==> config.mk <==
export PLATFORM = asap7
export DESIGN_NAME = uart_tx_arb
export DESIGN_NICKNAME = d
export VERILOG_FILES = /design/src/rtl/uart_tx_arb_pkg.sv /design/src/rtl/uart_tx_arb_rr_pick.sv /design/src/rtl/uart_tx_arb.sv
export SDC_FILE = /design/constraint.sdc
export NUM_CORES = 1
export LEC_CHECK = 0
export ABC_AREA = 1
export BUFFER_PORTS_ARGS = -buffer_cell BUFx2_ASAP7_75t_R
export CAP_MARGIN = 0
export CORE_ASPECT_RATIO = 0.75
export CORE_MARGIN = 1
export CORE_UTILIZATION = 45
export CORNER = TC
export DETAILED_ROUTE_END_ITERATION = 8
export PLACE_DENSITY = 0.91
export SYNTH_ARGS = -nofsm -noshare
export SYNTH_HDL_FRONTEND = slang
export SYNTH_HIERARCHICAL = 1
export SYNTH_MINIMUM_KEEP_SIZE = 0
export SYNTH_SLANG_ARGS = --single-unit
==> constraint.sdc <==
# times in ps, capacitances in fF
create_clock -name i_clk -period 320 [get_ports i_clk]
set_input_delay 48 -clock i_clk [delete_from_list [all_inputs] [get_ports i_clk]]
set_output_delay 48 -clock i_clk [all_outputs]
set_load 2 [all_outputs]
==> src/rtl/uart_tx_arb_pkg.sv <==
// Shared types and defaults for the round-robin front end of a single uart_tx.
package uart_tx_arb_pkg;

   localparam int N_REQ_DEF  = 4;
   localparam int DATA_W_DEF = 32;

   typedef enum logic {
      IDLE = 1'b0,
      SEND = 1'b1
   } arb_state_t;

endpackage

==> src/rtl/uart_tx_arb_rr_pick.sv <==
// Rotating-priority search: first set candidate at or after (last_grant+1) mod N_REQ.
module rr_pick
   import uart_tx_arb_pkg::*;
#(
   parameter int N_REQ = N_REQ_DEF,
   parameter int GW    = $clog2(N_REQ)
) (
   input  logic [N_REQ-1:0] candidates,
   input  logic [GW-1:0]    last_grant,
   output logic             found,
   output logic [GW-1:0]    grant
);

   logic [GW:0] sum;

   // One extra bit keeps last_grant + offset (< 2*N_REQ) exact, so a single
   // conditional subtract performs the modulo for any N_REQ, power of two or not.
   always_comb begin
      found = 1'b0;
      grant = '0;
      sum   = '0;
      for (int k = 0; k < N_REQ; k++) begin
         sum = {1'b0, last_grant} + (GW+1)'(k + 1);
         if (sum >= (GW+1)'(N_REQ))
            sum = sum - (GW+1)'(N_REQ);
         if (!found && candidates[sum[GW-1:0]]) begin
            found = 1'b1;
            grant = sum[GW-1:0];
         end
      end
   end

endmodule

==> src/rtl/uart_tx_arb.sv <==
// Round-robin arbiter feeding one uart_tx: grants a requester, holds its word until handshake.
module uart_tx_arb
   import uart_tx_arb_pkg::*;
#(
   parameter int N_REQ  = N_REQ_DEF,
   parameter int DATA_W = DATA_W_DEF
) (
   input  logic                           i_clk,
   input  logic                           i_rst,
   input  logic [N_REQ-1:0]               i_en,
   input  logic [N_REQ-1:0]               i_req_valid,
   input  logic [N_REQ-1:0][DATA_W-1:0]   i_req_data,
   output logic [N_REQ-1:0]               o_req_accept,
   output logic [DATA_W-1:0]              o_tx_data,
   output logic                           o_tx_valid,
   input  logic                           i_tx_accept,
   output logic [$clog2(N_REQ)-1:0]       o_grant_id,
   output logic                           o_busy
);

   localparam int GW = $clog2(N_REQ);

   arb_state_t        state_q, state_d;
   logic [DATA_W-1:0] hold_q;
   logic [GW-1:0]     last_grant_q;
   logic [GW-1:0]     grant_id_q;
   logic [GW-1:0]     pick;
   logic [N_REQ-1:0]  candidates;
   logic              found;
   logic              grant_fire;

   assign candidates = i_req_valid & i_en;

   rr_pick #(.N_REQ(N_REQ), .GW(GW)) u_rr_pick (
      .candidates (candidates),
      .last_grant (last_grant_q),
      .found      (found),
      .grant      (pick)
   );

   always_comb begin
      state_d      = state_q;
      o_req_accept = '0;
      grant_fire   = 1'b0;
      case (state_q)
         IDLE: begin
            // No grant while reset is held, even though the state is still IDLE.
            if (found && !i_rst) begin
               grant_fire         = 1'b1;
               o_req_accept[pick] = 1'b1;
               state_d            = SEND;
            end
         end
         SEND: begin
            if (i_tx_accept)
               state_d = IDLE;
         end
         default: state_d = IDLE;
      endcase
   end

   always_ff @(posedge i_clk) begin
      if (i_rst) begin
         state_q      <= IDLE;
         hold_q       <= '0;
         grant_id_q   <= '0;
         last_grant_q <= GW'(N_REQ - 1);
      end else begin
         state_q <= state_d;
         if (grant_fire) begin
            hold_q       <= i_req_data[pick];
            grant_id_q   <= pick;
            last_grant_q <= pick;
         end
      end
   end

   assign o_tx_valid = (state_q == SEND);
   assign o_busy     = (state_q == SEND);
   assign o_tx_data  = hold_q;
   assign o_grant_id = grant_id_q;

endmodule

# Yosys cells after proc, flatten, opt, wreduce, memory -nomap -nowiden
# Index checks and enable logic that the tools add are counted.
[word_totals]
elab_cells = 63
register_bits = 37
output_inout_bits = 40
[op_classes]
magnitude_cmp = 10
bitwise_logic = 2
mux = 30
addsub = 8
n_reduce_logical = 9
[op_table]
columns = ["op", "count"]
rows = [
  ["32-bit binary-select mux with 2-bit select", 1],
  ["32-bit 2-to-1 mux", 1],
  ["2-bit 2-to-1 mux", 8],
  ["2-bit by 3-bit less-than comparator with 1-bit output (second input constant)", 5],
  ["3-bit greater-or-equal comparator (second input constant)", 4],
  ["1-bit 2-to-1 mux", 12],
  ["1-bit binary-select mux with 2-bit select", 4],
  ["4-bit 2-to-1 mux", 2],
  ["2-bit by 1-bit subtractor with 2-bit output (second input constant)", 4],
  ["2-bit by 2-bit adder with 3-bit output (second input constant)", 2],
  ["1-bit logical AND", 5],
  ["4-bit bitwise AND", 1],
  ["1-bit logical NOT", 4],
  ["2-bit by 1-bit adder with 3-bit output (second input constant)", 1],
  ["2-bit by 3-bit adder with 3-bit output (second input constant)", 1],
  ["1-bit demux with 2-bit select", 1],
  ["2-bit by 1-bit greater-or-equal comparator with 1-bit output (second input constant)", 1],
  ["1-bit one-hot mux with 2 select lines", 1],
  ["1-bit NOT", 1],
]

# Depth between registers and ports, before layout
# Gate-level depths: netlist of the first run.
[depth]
ltp_word = 21
depth_mapped = 16

# Modules after synthesis
# The synthesis of the first run kept the hierarchy.
[modules_own_cells]
columns = ["mod", "cells_each", "area_each_um2", "seq_area_each_um2", "n_inst"]
rows = [
  ["uart_tx_arb", 387, 44.002, 10.789, 1],
  ["rr_pick", 50, 5.365, 0.000, 1],
]

# Worst setup path after synthesis of the first run
# Ideal clock, no wire load.
[synth_path]
path_type = "flip-flop to output port"
from = "register last_grant_q[0]"
to = "output port o_req_accept[0]"
path_stages_with_launch = 15
arrival_ps = 318.7
required_time_ps = 272.0
slack_ps = -46.7
path_cell_list = "DFFHQNx1 > INVx1 > INVx2 > NAND2x2 > NAND2x2 > NAND2x2 > INVx2 > NOR2x2 > NOR2x1 > AOI21x1 > INVx2 > BUFx6f > BUFx4f > NAND2x1 > NOR2x1"
[synth_between]
elab_chain_len = 21
[synth_lines]
columns = ["item", "line_no", "rtl"]
rows = [
  ["from (decl)", "uart_tx_arb.sv:25", "logic [GW-1:0] last_grant_q;"],
  ["from (signal assigned)", "uart_tx_arb.sv:67", "last_grant_q <= GW'(N_REQ - 1);"],
  ["from (signal assigned)", "uart_tx_arb.sv:73", "last_grant_q <= pick;"],
  ["2-bit by 1-bit adder with 3-bit output", "uart_tx_arb_rr_pick.sv:23", "sum = {1'b0, last_grant} + (GW+1)'(k + 1);"],
  ["3-bit greater-or-equal comparator or 2-bit by 1-bit subtractor with 2-bit output (tied branches)", "uart_tx_arb_rr_pick.sv:24, uart_tx_arb_rr_pick.sv:25", ""],
  ["2-bit 2-to-1 mux", "uart_tx_arb_rr_pick.sv:24", "if (sum >= (GW+1)'(N_REQ))"],
  ["1-bit binary-select mux with 2-bit select", "uart_tx_arb_rr_pick.sv:26", "if (!found && candidates[sum[GW-1:0]]) begin"],
  ["1-bit 2-to-1 mux (implied by the code)", "uart_tx_arb_rr_pick.sv:26", ""],
  ["1-bit 2-to-1 mux", "uart_tx_arb_rr_pick.sv:26", ""],
  ["1-bit logical NOT", "uart_tx_arb_rr_pick.sv:26", ""],
  ["1-bit logical AND", "uart_tx_arb_rr_pick.sv:26", ""],
  ["[6 not listed]", "--", ""],
  ["2-bit 2-to-1 mux *", "uart_tx_arb_rr_pick.sv:26", ""],
  ["named net pick[0]", "uart_tx_arb.sv:27", "logic [GW-1:0] pick;"],
  ["2-bit by 3-bit less-than comparator with 1-bit output (implied by the code) or 2-bit by 1-bit greater-or-equal comparator with 1-bit output (tied branches)", "uart_tx_arb.sv:50", "o_req_accept[pick] = 1'b1;"],
  ["1-bit logical AND (implied by the code)", "uart_tx_arb.sv:50", ""],
  ["1-bit 2-to-1 mux (implied by the code)", "uart_tx_arb.sv:50", ""],
  ["1-bit demux with 2-bit select *", "uart_tx_arb.sv:50", ""],
  ["4-bit 2-to-1 mux *", "uart_tx_arb.sv:48", "if (found && !i_rst) begin"],
  ["4-bit 2-to-1 mux *", "uart_tx_arb.sv:45", "case (state_q)"],
  ["to (decl)", "uart_tx_arb.sv:13", "output logic [N_REQ-1:0] o_req_accept,"],
]
# Mark *: on every way through the listed nets, which the timed path passes. The rest lies on a longest branch. The select of a mux whose other input is x is not followed.

# Worst setup path after layout of the first run
[layout_path]
from = "register last_grant_q[0]"
to = "output port o_req_accept[1]"
# Same word-level chain as after synthesis.

==> PnR_summary.wiki, run 1 <==
{| class="wikitable"
! Metric !! Value
|-
| Outcome || finished with violations
|-
| Failing checks || negative setup slack
|-
| Maxcap violations || 0
|-
| Clock Tree Root || BUFx4_ASAP7_75t_R
|-
| Setup violators final || 41
|-
| Via count of the first global-routing pass || approximately 5,000
|-
| Maximum number of buffers from clock root to sink || 2
|-
| Post-synth top area share || 0.2185
|-
| Average wire per cell in the routed design || ~2.1 µm
|-
| Vias after detailed routing || 4,778
|-
| Crit share post-route || 1.252
|-
| Pin count of the biggest net entering global routing || 28
|-
| Total standard cell area after synthesis || roughly 49 µm²
|-
| Startpoint-to-endpoint class of the critical path || flop to output port
|-
| Post-route DRC violation count || 0
|-
| Cell count along the critical path || 13
|-
| Setup repair after global routing missed its margin || yes
|-
| Depth of the worst register-to-register path || 18
|-
| Number of max-slew violations in the final report || 0
|-
| Detailed placer's ending HPWL || 1136 µm
|-
| Clock tree from TritonCTS || done
|-
| Area enclosed by the die boundary || approximately 160 µm²
|-
| Skew-Pair Late Insertion Delay || between 50 and 60 ps
|-
| Cell count after synthesis || roughly 440
|-
| Master of the slowest instance on the critical path || DFFHQNx1_ASAP7_75t_R
|-
| Wire length on M3 || 723 µm
|-
| Number of filler cells placed in the layout || 482
|-
| Final worst path period need || approximately 400 ps
|-
| Gate family responsible for the most delay along the worst path || buffers and inverters
|-
| GR Util All Layers || 0.1173
|-
| CP max stage delay || around 56 ps
|-
| Critical path buffer and inverter count || 7
|-
| Setup Total Neg Slack || -2187 ps
|-
| Startpoint of the worst-slack reg-to-reg timing path || last_grant_q[0]
|-
| Warnings from Yosys || 33
|-
| Hold_sp || i_req_data[30]
|-
| Post-CTS Hold Buffers || 0
|-
| Clock slew at reported path FFs || roughly 25 ps
|-
| Wire length of the first global-routing pass || approximately 2300 µm
|-
| Die extent in x || between 10 and 15 µm
|-
| Netlist cell types || 27
|-
| Ant. Diodes || 0
|-
| Kind of start point of the critical path || flop
|-
| Initial drt markers || 65
|-
| Number of primary I/O pins || roughly 180
|-
| Final RePlAce weighted congestion || ~0.57
|-
| Worst-margin pin slew || between 70 and 80 ps
|-
| Worst hold-check path type || input port to flop
|-
| Combined area of the multi-input logic cells || around 35 µm²
|-
| Highest clock rate || between 2000 and 2500 MHz
|-
| Number of cells on the worst hold path || 3
|-
| Number of flip-flops and latches in the synthesized netlist || 37
|-
| Chip Height || ~11 µm
|-
| FF/Latch Area || roughly 11 µm²
|-
| Total CTS buffers || 5
|-
| Crit path required time || ~270 ps
|-
| Most numerous cell on the critical path || BUFx6f_ASAP7_75t_R
|-
| Worst setup startpoint || last_grant_q[0]
|-
| Synthesized net count || ~580
|-
| Cells after DPL || 691
|-
| Ratio of routed vias to standard cells || around 6.5
|-
| Routed Antenna Nets || 0
|-
| Wire length on M4 || between 150 and 200 µm
|-
| Non-filler instance count after layout || between 700 and 800
|-
| Critical path fanouts, max || 5
|-
| Fraction of layout cells with a size suffix above 1 || 0.5083
|-
| Arrival time at the worst endpoint || 353 ps
|-
| Htree depth || 2
|-
| Number of rows in the core area || 33
|-
| Port bufs || 178
|-
| Number of nets at the end of the flow || ~800
|-
| Total routed wire length on the M2 layer || 494 µm
|-
| Starting utilization of the core area || 0.4601
|-
| Worst R2R Setup Slack || -68 ps
|-
| Core region area || 107.3 µm²
|-
| Critical Path, Cell by Cell || INVx2 -> BUFx6f -> NAND2x2 -> INVx2 -> OAI21x1 -> NAND2x2 -> BUFx3 -> NAND3x1 -> NAND3x1 -> BUFx6f -> INVx4 -> AND3x4 -> BUFx6f
|-
| Setup crit end kind || output port
|-
| Largest area contributor in the synthesized netlist || DFFHQNx1_ASAP7_75t_R
|-
| Area Overhead vs Synth || 52.33%
|-
| Synth Area per Inst || 0.1130 µm²
|-
| Proportion of synthesized chip area in sequential cells || 0.2185
|-
| Synth area leaders || DFFHQNx1_ASAP7_75t_R 22%, OAI21x1_ASAP7_75t_R 12%, NOR2x1_ASAP7_75t_R 12%
|-
| Setup WS post-layout || -80.72 ps
|-
| Total congestion overflow after global routing || 0
|-
| Wire length reported by the detailed router || about 1500 µm
|-
| Clock net sink count || 37
|-
| Worst slew margin || 0.7509
|-
| Clock Skew || 3.418 ps
|-
| Count of endpoints failing hold in the final timing report || 0
|-
| Number of detailed-route iterations in the first pass || 4
|}
[sequential cells by signal, indices dropped and copies added (netlist names)]
| register | cells |
|---|---|
| last_grant_q | 2 |
| o_tx_data | 32 |
| o_busy | 1 |
| o_grant_id | 2 |
[worst register-to-register path: cells and delay by family, from the launching register on]
family / cells / stage delay, ps
buffers and inverters: 8 / 155
AND/OR/NAND/NOR: 7 / 118
flip-flops: 1 / 56
AO/OA/AOI/OAI: 3 / 46
[per-layer routing]
layer | global-route usage | share of wire | vias up
M1 | - | - | 1847
M2 | 0.2313 | 0.32 | 2411
M3 | 0.2351 | 0.47 | 374
M4 | 0.04479 | 0.11 | 146
M5 | 0.06307 | 0.092 | 0
M6 | 0 | 0 | 0
M7 | 0 | 0 | -
[cell usage after synthesis]
master	instances
AND2x2_ASAP7_75t_R	32
XOR2x2_ASAP7_75t_R	1
DFFHQNx1_ASAP7_75t_R	37
BUFx12f_ASAP7_75t_R	2
NOR2x1_ASAP7_75t_R	67
AOI211x1_ASAP7_75t_R	14
OA21x2_ASAP7_75t_R	1
AOI22x1_ASAP7_75t_R	1
BUFx6f_ASAP7_75t_R	5
INVx1_ASAP7_75t_R	43
NOR2x2_ASAP7_75t_R	1
NAND2x1_ASAP7_75t_R	56
BUFx5_ASAP7_75t_R	1
AO22x2_ASAP7_75t_R	2
BUFx3_ASAP7_75t_R	6
NAND3x1_ASAP7_75t_R	4
AOI21x1_ASAP7_75t_R	39
OR3x1_ASAP7_75t_R	1
OAI21x1_ASAP7_75t_R	51
INVx2_ASAP7_75t_R	7
AND2x4_ASAP7_75t_R	1
BUFx2_ASAP7_75t_R	14
NAND2x2_ASAP7_75t_R	10
INVx3_ASAP7_75t_R	1
BUFx4f_ASAP7_75t_R	4
AND3x1_ASAP7_75t_R	3
AO21x1_ASAP7_75t_R	33
[cell usage in the layout, fill, tap and decap left out, drive strengths merged]
cell type,count
OAI21,51
NAND2,66
AND3,3
NAND3,4
OR3,1
INV,53
AOI21,39
OA21,1
AND2,33
AO21,33
DFFHQN,37
AOI22,1
AO22,2
NOR2,68
AOI211,14
XOR2,1
BUF,258
[path summary, 6_finish.rpt]
kind | end
worst max register to register | o_tx_data[9]
worst min-delay path | o_tx_data[30]
worst min register to register | o_tx_data[2]
worst max-delay path | o_req_accept[1]
[through the flow]
stage            util  hold WS (ps)  area, µm²  setup slack (ps)
5_1_grt        0.7009         15.28      75.20            -91.69
3_5_place_dp   0.6190         63.79      66.41            -50.30
6_report       0.7009         16.15      75.20            -80.72
3_3_place_gp   0.6190         63.81      66.41            -40.38
2_1_floorplan       -         54.06      50.88            -27.81
4_1_cts        0.6823         15.70      73.21            -84.51
[repair_timing]
| action | 4_1_cts | 5_1_grt |
|---|---|---|
| setup buffers | 16 | 7 |
| gates resized for setup | 76 | 22 |
| gates cloned | 8 | 2 |
| pin swaps | 44 | 51 |
| setup endpoints to repair | 36 | 41 |
[logic make-up (layout without fill, tap and decap cells)]
logic type      Yosys count  count (layout)  share of synthesized area
xor+xnor                  1               1                   0.003249
flops                    37              37                     0.2185
buf+inv                  83             311                     0.1164
compound gates          141             141                     0.3317
simple gates            175             175                     0.3302
[layout make-up]
cell class | count | area share
Clock buffer | 6 | 0.009500
Clock inverter | 2 | 0.001939
Inverter | 51 | 0.03238
Multi-Input combinational cell | 317 | 0.4649
Sequential cell | 37 | 0.1435
Tap cell | 66 | 0.02559
Timing Repair Buffer | 252 | 0.3222
Power of run 1 is left out: the tool's default activity adds up to more than one toggle a clock period on the data nets, which glitch-free logic cannot reach.
==> run 2: changes to the inputs <==
--- a/config.mk
+++ b/config.mk
@@ -5,12 +5,12 @@
 export SDC_FILE = /design/constraint.sdc
 export NUM_CORES = 1
 export LEC_CHECK = 0
-export ABC_AREA = 1
-export BUFFER_PORTS_ARGS = -buffer_cell BUFx2_ASAP7_75t_R
+export ABC_AREA = 0
+export BUFFER_PORTS_ARGS = -buffer_cell BUFx4_ASAP7_75t_R
 export CAP_MARGIN = 0
 export CORE_ASPECT_RATIO = 0.75
 export CORE_MARGIN = 1
-export CORE_UTILIZATION = 45
+export CORE_UTILIZATION = 42
 export CORNER = TC
 export DETAILED_ROUTE_END_ITERATION = 8
 export PLACE_DENSITY = 0.91
==> run 2 against run 1 <==
Net effect:
- the flow still finishes with violations (negative setup slack)
- final cell count fell by 20%
- synthesized area is 22% lower
- flip-flop and latch count unchanged
- global-route usage down 1.1 points
- via count fell by 17%
- setup slack better by 38 ps
==> PnR_summary.wiki, run 2 <==
{| class="wikitable"
! Metric !! Value
|-
| Netlist cell types || 22 (-19%)
|-
| Outcome || finished with violations
|-
| Average wire per cell in the routed design || 2.176 µm (+4.3%)
|-
| Pleak || 70.26 nW
|-
| Wire length on M4 || 191 µm (+15%)
|-
| Chip Height || 10.30 µm (-7.0%)
|-
| Number of detailed-route iterations in the first pass || 4 (unchanged)
|-
| Post-CTS Hold Buffers || 0 (unchanged)
|-
| Number of flip-flops and latches in the synthesized netlist || 37 (unchanged)
|-
| Die extent in x || 13.06 µm (-7.3%)
|-
| Clock Tree Root || BUFx4_ASAP7_75t_R
|-
| Routed Antenna Nets || 0 (unchanged)
|-
| Combinational Power Share || 0.528
|-
| Worst hold-check path type || input port to flop
|-
| Maxcap violations || 0 (unchanged)
|-
| Crit path required time || 272 ps (about the same)
|-
| Crit share post-route || 1.134 (-0.1186)
|-
| Final RePlAce weighted congestion || 0.5574 (-2.6%)
|-
| Kind of start point of the critical path || flop
|-
| Largest area contributor in the synthesized netlist || DFFHQNx1_ASAP7_75t_R
|-
| Worst-margin pin slew || 139.4 ps (+59.68 ps)
|-
| Flip-flop count of the largest register, all copies and words added || 32 (unchanged)
|-
| Synth Area per Inst || 0.1144 µm² (+1.3%)
|-
| Wire length reported by the detailed router || 1273 µm (-17%)
|-
| Ratio of total power to cell area || around 8500 mW/mm²
|-
| Clock tree from TritonCTS || done
|-
| Maximum number of buffers from clock root to sink || 2 (unchanged)
|-
| Most frequent standard cell in the layout excluding fill and tap cells || BUFx4_ASAP7_75t_R
|-
| Most instantiated library cell after synthesis || AND2x2_ASAP7_75t_R
|-
| Ratio of routed vias to standard cells || 6.819 (+4.3%)
|-
| Non-filler instance count after layout || 585 (-20%)
|-
| Synthesized net count || 476 (-17%)
|-
| Starting utilization of the core area || 0.4322 (-0.02793)
|-
| Area enclosed by the die boundary || 134.5 µm² (-14%)
|-
| Vias after detailed routing || 3,989 (-17%)
|-
| Count of endpoints failing hold in the final timing report || 0 (unchanged)
|-
| Net switching power of the design || between 150 and 200 µW
|-
| Wire length on M3 || 577 µm (-20%)
|-
| Proportion of synthesized chip area in sequential cells || 0.2798 (+0.06123)
|-
| Failing checks || negative setup slack
|-
| Total routed wire length on the M2 layer || 409 µm (-17%)
|-
| Cell count after synthesis || 337 (-23%)
|-
| Worst slew margin || 0.5644 (-0.1865)
|-
| Arrival time at the worst endpoint || 315 ps (-38 ps)
|-
| Synth area leaders || DFFHQNx1_ASAP7_75t_R 28%, AND2x2_ASAP7_75t_R 17%, AO21x1_ASAP7_75t_R 16%
|-
| Final worst path period need || 362.8 ps (-37.95 ps)
|-
| Number of rows in the core area || 30 (-9.1%)
|-
| Worst voltage drop across the vdd grid || 4.459 mV
|-
| Ant. Diodes || 0 (unchanged)
|-
| Clock slew at reported path FFs || 22 ps (-3 ps)
|-
| Final Total Pwr || approximately 550 µW
|-
| Number of nets at the end of the flow || 664 (-17%)
|-
| Leading cell types by count after synthesis || 73 x AND2x2_ASAP7_75t_R, 70 x AO21x1_ASAP7_75t_R, 43 x INVx1_ASAP7_75t_R
|-
| Total CTS buffers || 5 (unchanged)
|-
| Clock net sink count || 37 (unchanged)
|-
| Warnings from Yosys || 33 (unchanged)
|-
| Instance area at placement || 56.93 µm² (-14%)
|-
| Core region area || 89.23 µm² (-17%)
|-
| Switch share || 0.2990
|-
| Cells after DPL || 559 (-19%)
|-
| Startpoint-to-endpoint class of the critical path || flop to output port
|-
| Post-synthesis async set-or-reset flop share || 0 (unchanged)
|-
| Clock Skew || 2.484 ps (-0.9338 ps)
|-
| Setup repair after global routing missed its margin || yes
|-
| Post-route DRC violation count || 0 (unchanged)
|-
| Initial drt markers || 44 (-32%)
|-
| Setup violators final || 36 (-12%)
|-
| Port bufs || 178 (unchanged)
|-
| GR Util All Layers || 0.1063 (-0.01103)
|-
| Internal power contribution || between 300 and 400 µW
|-
| Area Overhead vs Synth || 68.05%
|-
| Prevailing post-synth register cell || DFFHQNx1_ASAP7_75t_R
|-
| Number of max-slew violations in the final report || 0 (unchanged)
|-
| Setup crit end kind || output port
|-
| Post-route cell area || 64.81 µm² (-14%)
|-
| Highest clock rate || 2757 MHz (+10%)
|-
| Skew-Pair Late Insertion Delay || 54 ps (-3 ps)
|-
| Setup WS post-layout || -42.77 ps (+37.95 ps)
|-
| Total congestion overflow after global routing || 0 (unchanged)
|-
| Sequential share of power || 0.324
|-
| Post-synth top area share || 0.2798 (+0.06123)
|-
| Pin count of the biggest net entering global routing || 36 (+29%)
|-
| Number of primary I/O pins || 179 (unchanged)
|-
| Most frequent cells in the layout || 179 x BUFx4_ASAP7_75t_R, 69 x AO21x1_ASAP7_75t_R, 48 x AND2x4_ASAP7_75t_R
|-
| Via count of the first global-routing pass || 3,882 (-22%)
|-
| Clk network pwr share || 0.147
|-
| Detailed placer's ending HPWL || 888.8 µm (-22%)
|-
| Htree depth || 2 (unchanged)
|-
| Critical path fanouts, max || 6 (+1)
|-
| Wire length of the first global-routing pass || 1853 µm (-20%)
|-
| Fraction of layout cells with a size suffix above 1 || 0.6362 (+0.1279)
|-
| Total standard cell area after synthesis || 38.56 µm² (-22%)
|}
run 2: cell types whose count changed after synthesis, moves of 6 or more:
cell / before / now
NOR2x1_ASAP7_75t_R: 67 / 33
INVx2_ASAP7_75t_R: 7 / 1
AOI21x1_ASAP7_75t_R: 39 / 1
NAND2x1_ASAP7_75t_R: 56 / 5
AO21x1_ASAP7_75t_R: 33 / 70
AOI211x1_ASAP7_75t_R: 14 / 0
NAND2x2_ASAP7_75t_R: 10 / 0
BUFx6f_ASAP7_75t_R: 5 / 11
OAI21x1_ASAP7_75t_R: 51 / 0
AND2x2_ASAP7_75t_R: 32 / 73
AO222x2_ASAP7_75t_R: 0 / 32
run 2: final cells by class:
class                   count  area, µm²
multi-input cells         226      25.57
fillers                   422      24.42
repair buffers            210      23.91
flip-flops and latches     37      10.79
inverters                  45      2.085
well taps                  60      1.750
clock buffers               7     0.6998
run 2: cell families after synthesis:
family / count (synthesis) / synth area share
simple gates: 119 / 0.2718
compound gates: 107 / 0.3183
flops: 37 / 0.2798
buf+inv: 74 / 0.1301
run 2: power groups by stage:
stage | logic, mW | clock network [mW] | registers, mW
2_1_floorplan | 0.150 | 0 | 0.183
3_3_place_gp | 0.229 | 0 | 0.185
3_5_place_dp | 0.232 | 0 | 0.185
4_1_cts | 0.258 | 0.0817 | 0.180
5_1_grt | 0.302 | 0.0862 | 0.181
6_report | 0.292 | 0.0816 | 0.180
run 2: per-layer routing:
| metal | GRT usage | vias up | share of wire |
|---|---|---|---|
| M2 | 0.2224 | 1979 | 0.32 |
| M5 | 0.04607 | 0 | 0.074 |
| M1 | - | 1526 | - |
| M3 | 0.1960 | 372 | 0.45 |
| M4 | 0.05888 | 112 | 0.15 |
| M7 | 0 | - | 0 |
| M6 | 0 | 0 | 0 |
run 2: critical path, cell delays in order, from the launching register on:
cell and delay [ps]:
DFFHQNx1_ASAP7_75t_R 61, INVx2_ASAP7_75t_R 16, AND2x2_ASAP7_75t_R 23, AO21x1_ASAP7_75t_R 21, AO32x1_ASAP7_75t_R 30, AO21x2_ASAP7_75t_R 40
BUFx12f_ASAP7_75t_R 27, AND2x2_ASAP7_75t_R 21, BUFx6f_ASAP7_75t_R 17
run 2: final timing paths:
kind              startpoint               to  slack (ps)  cells after the start
min reg2reg    o_grant_id[0]    o_grant_id[0]          68                      2
max          last_grant_q[1]  o_req_accept[3]         -43                      8
min                    i_rst    o_grant_id[0]          22                      3
max reg2reg  last_grant_q[1]     o_tx_data[0]         -33                     11
run 2: stage by stage:
step | hold WS [ps] | util | setup WS [ps] | TNS (ps)
after floorplan | 63.08 | - | 0.7079 | 0
after global placement | 66.05 | 0.6381 | -17.42 | -525.8
after detailed placement | 66.74 | 0.6381 | -24.61 | -692.1
after CTS | 20.94 | 0.6806 | -45.44 | -571.3
after global routing | 21.21 | 0.7263 | -51.72 | -1067
final | 22.02 | 0.7263 | -42.77 | -813.6
run 2: repair_timing:
action	in CTS	in global routing
gates resized for setup	47	63
pin swaps	30	37
setup buffers	8	5
endpoints found under the setup margin	35	36
cloned	3	6
No activity file was read; power rests on OpenSTA's default activity.
==> run 3: changes to the inputs <==
--- a/config.mk
+++ b/config.mk
@@ -13,7 +13,7 @@
 export CORE_UTILIZATION = 42
 export CORNER = TC
 export DETAILED_ROUTE_END_ITERATION = 8
-export PLACE_DENSITY = 0.91
+export PLACE_DENSITY = 0.92
 export SYNTH_ARGS = -nofsm -noshare
 export SYNTH_HDL_FRONTEND = slang
 export SYNTH_HIERARCHICAL = 1
==> run 3 against run 2 <==
Net effect:
- critical path type unchanged
- setup slack better by 0.75 ps
- core utilization is 3.3 points lower
- fmax is 0.21% higher
- sequential power hardly changed
- routed wire length is 6.0% lower
- global-route usage is 0.26 points lower
- combinational power is 8.6% lower
- die area stayed put
- clock skew is 1.3 ps higher
- the flow still finishes with violations (negative setup slack)
- highest routed layer unchanged
==> PnR_summary.wiki, run 3 (synthesized netlist as in run 2, its figures left out) <==
{| class="wikitable"
! Metric !! Value
|-
| Outcome || finished with violations
|-
| Layer with the highest usage || M2
|-
| Final worst path period need || 362.0 ps (-0.7541 ps)
|-
| Core region area || 89.23 µm² (unchanged)
|-
| Number of detailed-route iterations in the first pass || 3 (-1)
|-
| Number of max-slew violations in the final report || 0 (unchanged)
|-
| Flip-flop count of the largest register, all copies and words added || 32 (unchanged)
|-
| Htree depth || 2 (unchanged)
|-
| Critical Path, Cell by Cell || INVx2 -> AND2x2 -> AO21x1 -> AO32x1 -> AO21x2 -> BUFx6f -> AND2x2 -> BUFx6f
|-
| Via count of the first global-routing pass || 3,882 (unchanged)
|-
| Vias after detailed routing || 3,915 (-1.9%)
|-
| Ant. Diodes || 0 (unchanged)
|-
| Area Overhead vs Synth || 60.49%
|-
| Count of endpoints failing hold in the final timing report || 0 (unchanged)
|-
| Highest clock rate || 2762 MHz (+0.21%)
|-
| Maximum number of buffers from clock root to sink || 2 (unchanged)
|-
| Global-route track usage on M4 || 0.05344 (-0.005435)
|-
| Total congestion overflow after global routing || 0 (unchanged)
|-
| GR Util All Layers || 0.1037 (-0.002597)
|-
| Fraction of layout cells with a size suffix above 1 || 0.6341 (-0.002091)
|-
| Worst setup startpoint || last_grant_q[1]
|-
| Crit path required time || 272 ps (about the same)
|-
| Ratio of total power to cell area || 8540 mW/mm² (about the same)
|-
| Combined area of the multi-input logic cells || 24.06 µm² (-5.9%)
|-
| Wire length of the first global-routing pass || 1805 µm (-2.6%)
|-
| Pin count of the biggest net entering global routing || 36 (unchanged)
|-
| Failing checks || negative setup slack
|-
| Routed Antenna Nets || 0 (unchanged)
|-
| CP max stage delay || 60 ps (-2 ps)
|-
| Clock tree from TritonCTS || done
|-
| Number of primary I/O pins || 179 (unchanged)
|-
| Area enclosed by the die boundary || 134.5 µm² (unchanged)
|-
| Number of rows in the core area || 30 (unchanged)
|-
| Post-CTS Hold Buffers || 0 (unchanged)
|-
| Arrival time at the worst endpoint || 314 ps (about the same)
|-
| Port bufs || 178 (unchanged)
|-
| Setup Total Neg Slack || -522.6 ps (+290.9 ps)
|-
| Detailed placer's ending HPWL || 909.5 µm (+2.3%)
|-
| Clock net sink count || 37 (unchanged)
|-
| Skew-Pair Late Insertion Delay || 56 ps (+2 ps)
|-
| Fin Hold WS || 20.20 ps (-1.812 ps)
|-
| Chip Height || 10.30 µm (unchanged)
|-
| Startpoint-to-endpoint class of the critical path || flop to output port
|-
| Number of filler cells placed in the layout || 452 (+7.1%)
|-
| Wire length reported by the detailed router || 1196 µm (-6.0%)
|-
| Post-route DRC violation count || 0 (unchanged)
|-
| Final RePlAce weighted congestion || 0.5349 (-4.0%)
|-
| Worst slew margin || 0.5537 (-0.01072)
|-
| Initial drt markers || 113 (+160%)
|-
| Hold_sp || i_rst
|-
| Clock slew at reported path FFs || 23 ps (about the same)
|-
| Maxcap violations || 0 (unchanged)
|-
| Crit share post-route || 1.131 (-0.002357)
|-
| Critical path fanouts, max || 16 (+10)
|-
| Most frequent cells in the layout || 179 x BUFx4_ASAP7_75t_R, 69 x AO21x1_ASAP7_75t_R, 51 x AND2x2_ASAP7_75t_R
|-
| Worst setup timing slack at the placement stage || -18.18 ps (+6.434 ps)
|-
| Internal power contribution || 370.4 µW (-4.5%)
|-
| Post-route cell area || 61.89 µm² (-4.5%)
|-
| Clk network pwr share || 0.155 (+0.008)
|-
| Setup violators final || 24 (-33%)
|-
| Kind of start point of the critical path || flop
|-
| Setup WS post-layout || -42.02 ps (+0.7541 ps)
|-
| Clock Tree Root || BUFx4_ASAP7_75t_R
|-
| Combinational Power Share || 0.506 (-0.022)
|-
| Die extent in x || 13.06 µm (unchanged)
|-
| Number of cells on the worst hold path || 3 (unchanged)
|-
| Worst-margin pin slew || 142.8 ps (+3.429 ps)
|-
| FF/Latch Area || 10.79 µm² (unchanged)
|-
| Net switching power of the design || 158.1 µW (-4.4%)
|-
| Most frequent standard cell in the layout excluding fill and tap cells || BUFx4_ASAP7_75t_R
|-
| Startpoint of the worst-slack reg-to-reg timing path || last_grant_q[1]
|-
| Average wire per cell in the routed design || 2.055 µm (-5.6%)
|-
| Switch share || 0.2992 (about the same)
|-
| Starting utilization of the core area || 0.4322 (unchanged)
|-
| M2 track demand over resource in global routing || 0.2235 (+0.001071)
|-
| Sequential share of power || 0.339 (+0.015)
|-
| Number of nets at the end of the flow || 661 (-0.45%)
|-
| Total CTS buffers || 5 (unchanged)
|-
| Setup repair after global routing missed its margin || yes
|-
| Master of the slowest instance on the critical path || DFFHQNx1_ASAP7_75t_R
|-
| Depth of the worst register-to-register path || 11 (unchanged)
|-
| Worst hold-check path type || input port to flop
|-
| Ratio of routed vias to standard cells || 6.727 (-1.3%)
|-
| Clock Skew || 3.769 ps (+1.285 ps)
|-
| M3 usage || 0.1843 (-0.01167)
|-
| Worst voltage drop across the vdd grid || 3.930 mV (-12%)
|-
| Setup crit end kind || output port
|-
| Instance area at placement || 57.31 µm² (+0.67%)
|-
| Pleak || 65.24 nW (-7.2%)
|}
run 3: repair_timing:
action                                  CTS  global route
hold endpoints to repair                  0             0
pin swaps                                 4            37
setup buffers                             4             7
cloned                                    1             4
gates resized for setup                  12            49
endpoints found under the setup margin   10            24
run 3: metrics by stage:
step | total power, mW | instances | util
final | 0.5286 | 582 | 0.6936
after global routing | 0.5454 | 582 | 0.6936
after CTS | 0.5028 | 574 | 0.6582
after detailed placement | 0.4201 | 562 | 0.6423
after global placement | 0.4174 | 562 | 0.6423
after floorplan | 0.3333 | 337 | -
run 3: power by group through the flow:
stage               registers [mW]  logic, mW  clock network, mW
floorplan                    0.183      0.150                  0
global placement             0.185      0.233                  0
detailed placement           0.185      0.235                  0
CTS                          0.179      0.241             0.0825
global route                 0.180      0.278             0.0874
finish                       0.179      0.267             0.0820
run 3: layer usage:
metal	vias to the layer above	wire length, µm
M7	-	0
M6	0	0
M5	0	100
M4	112	171
M3	343	508
M2	1940	415
M1	1520	-
run 3: path summary, 6_finish.rpt:
| path | end | slack, ps |
|---|---|---|
| max | o_req_accept[3] | -42 |
| min | o_grant_id[1] | 20 |
| max reg2reg | o_tx_data[31] | -25 |
| min reg2reg | o_grant_id[0] | 67 |
run 3: final cells by class:
cell class / count / share of cell area
Multi-Input combinational cell: 226 / 0.3887
Tap cell: 60 / 0.02827
Inverter: 45 / 0.03369
Timing Repair Buffer: 207 / 0.3637
Sequential cell: 37 / 0.1743
Clock buffer: 7 / 0.01131
run 3: worst max-delay path: cells and delay by family (launching register included):
family	cells	cell delay [ps]
AO/OA/AOI/OAI	3	88
buffers and inverters	3	59
flip-flops	1	60
AND/OR/NAND/NOR	2	47
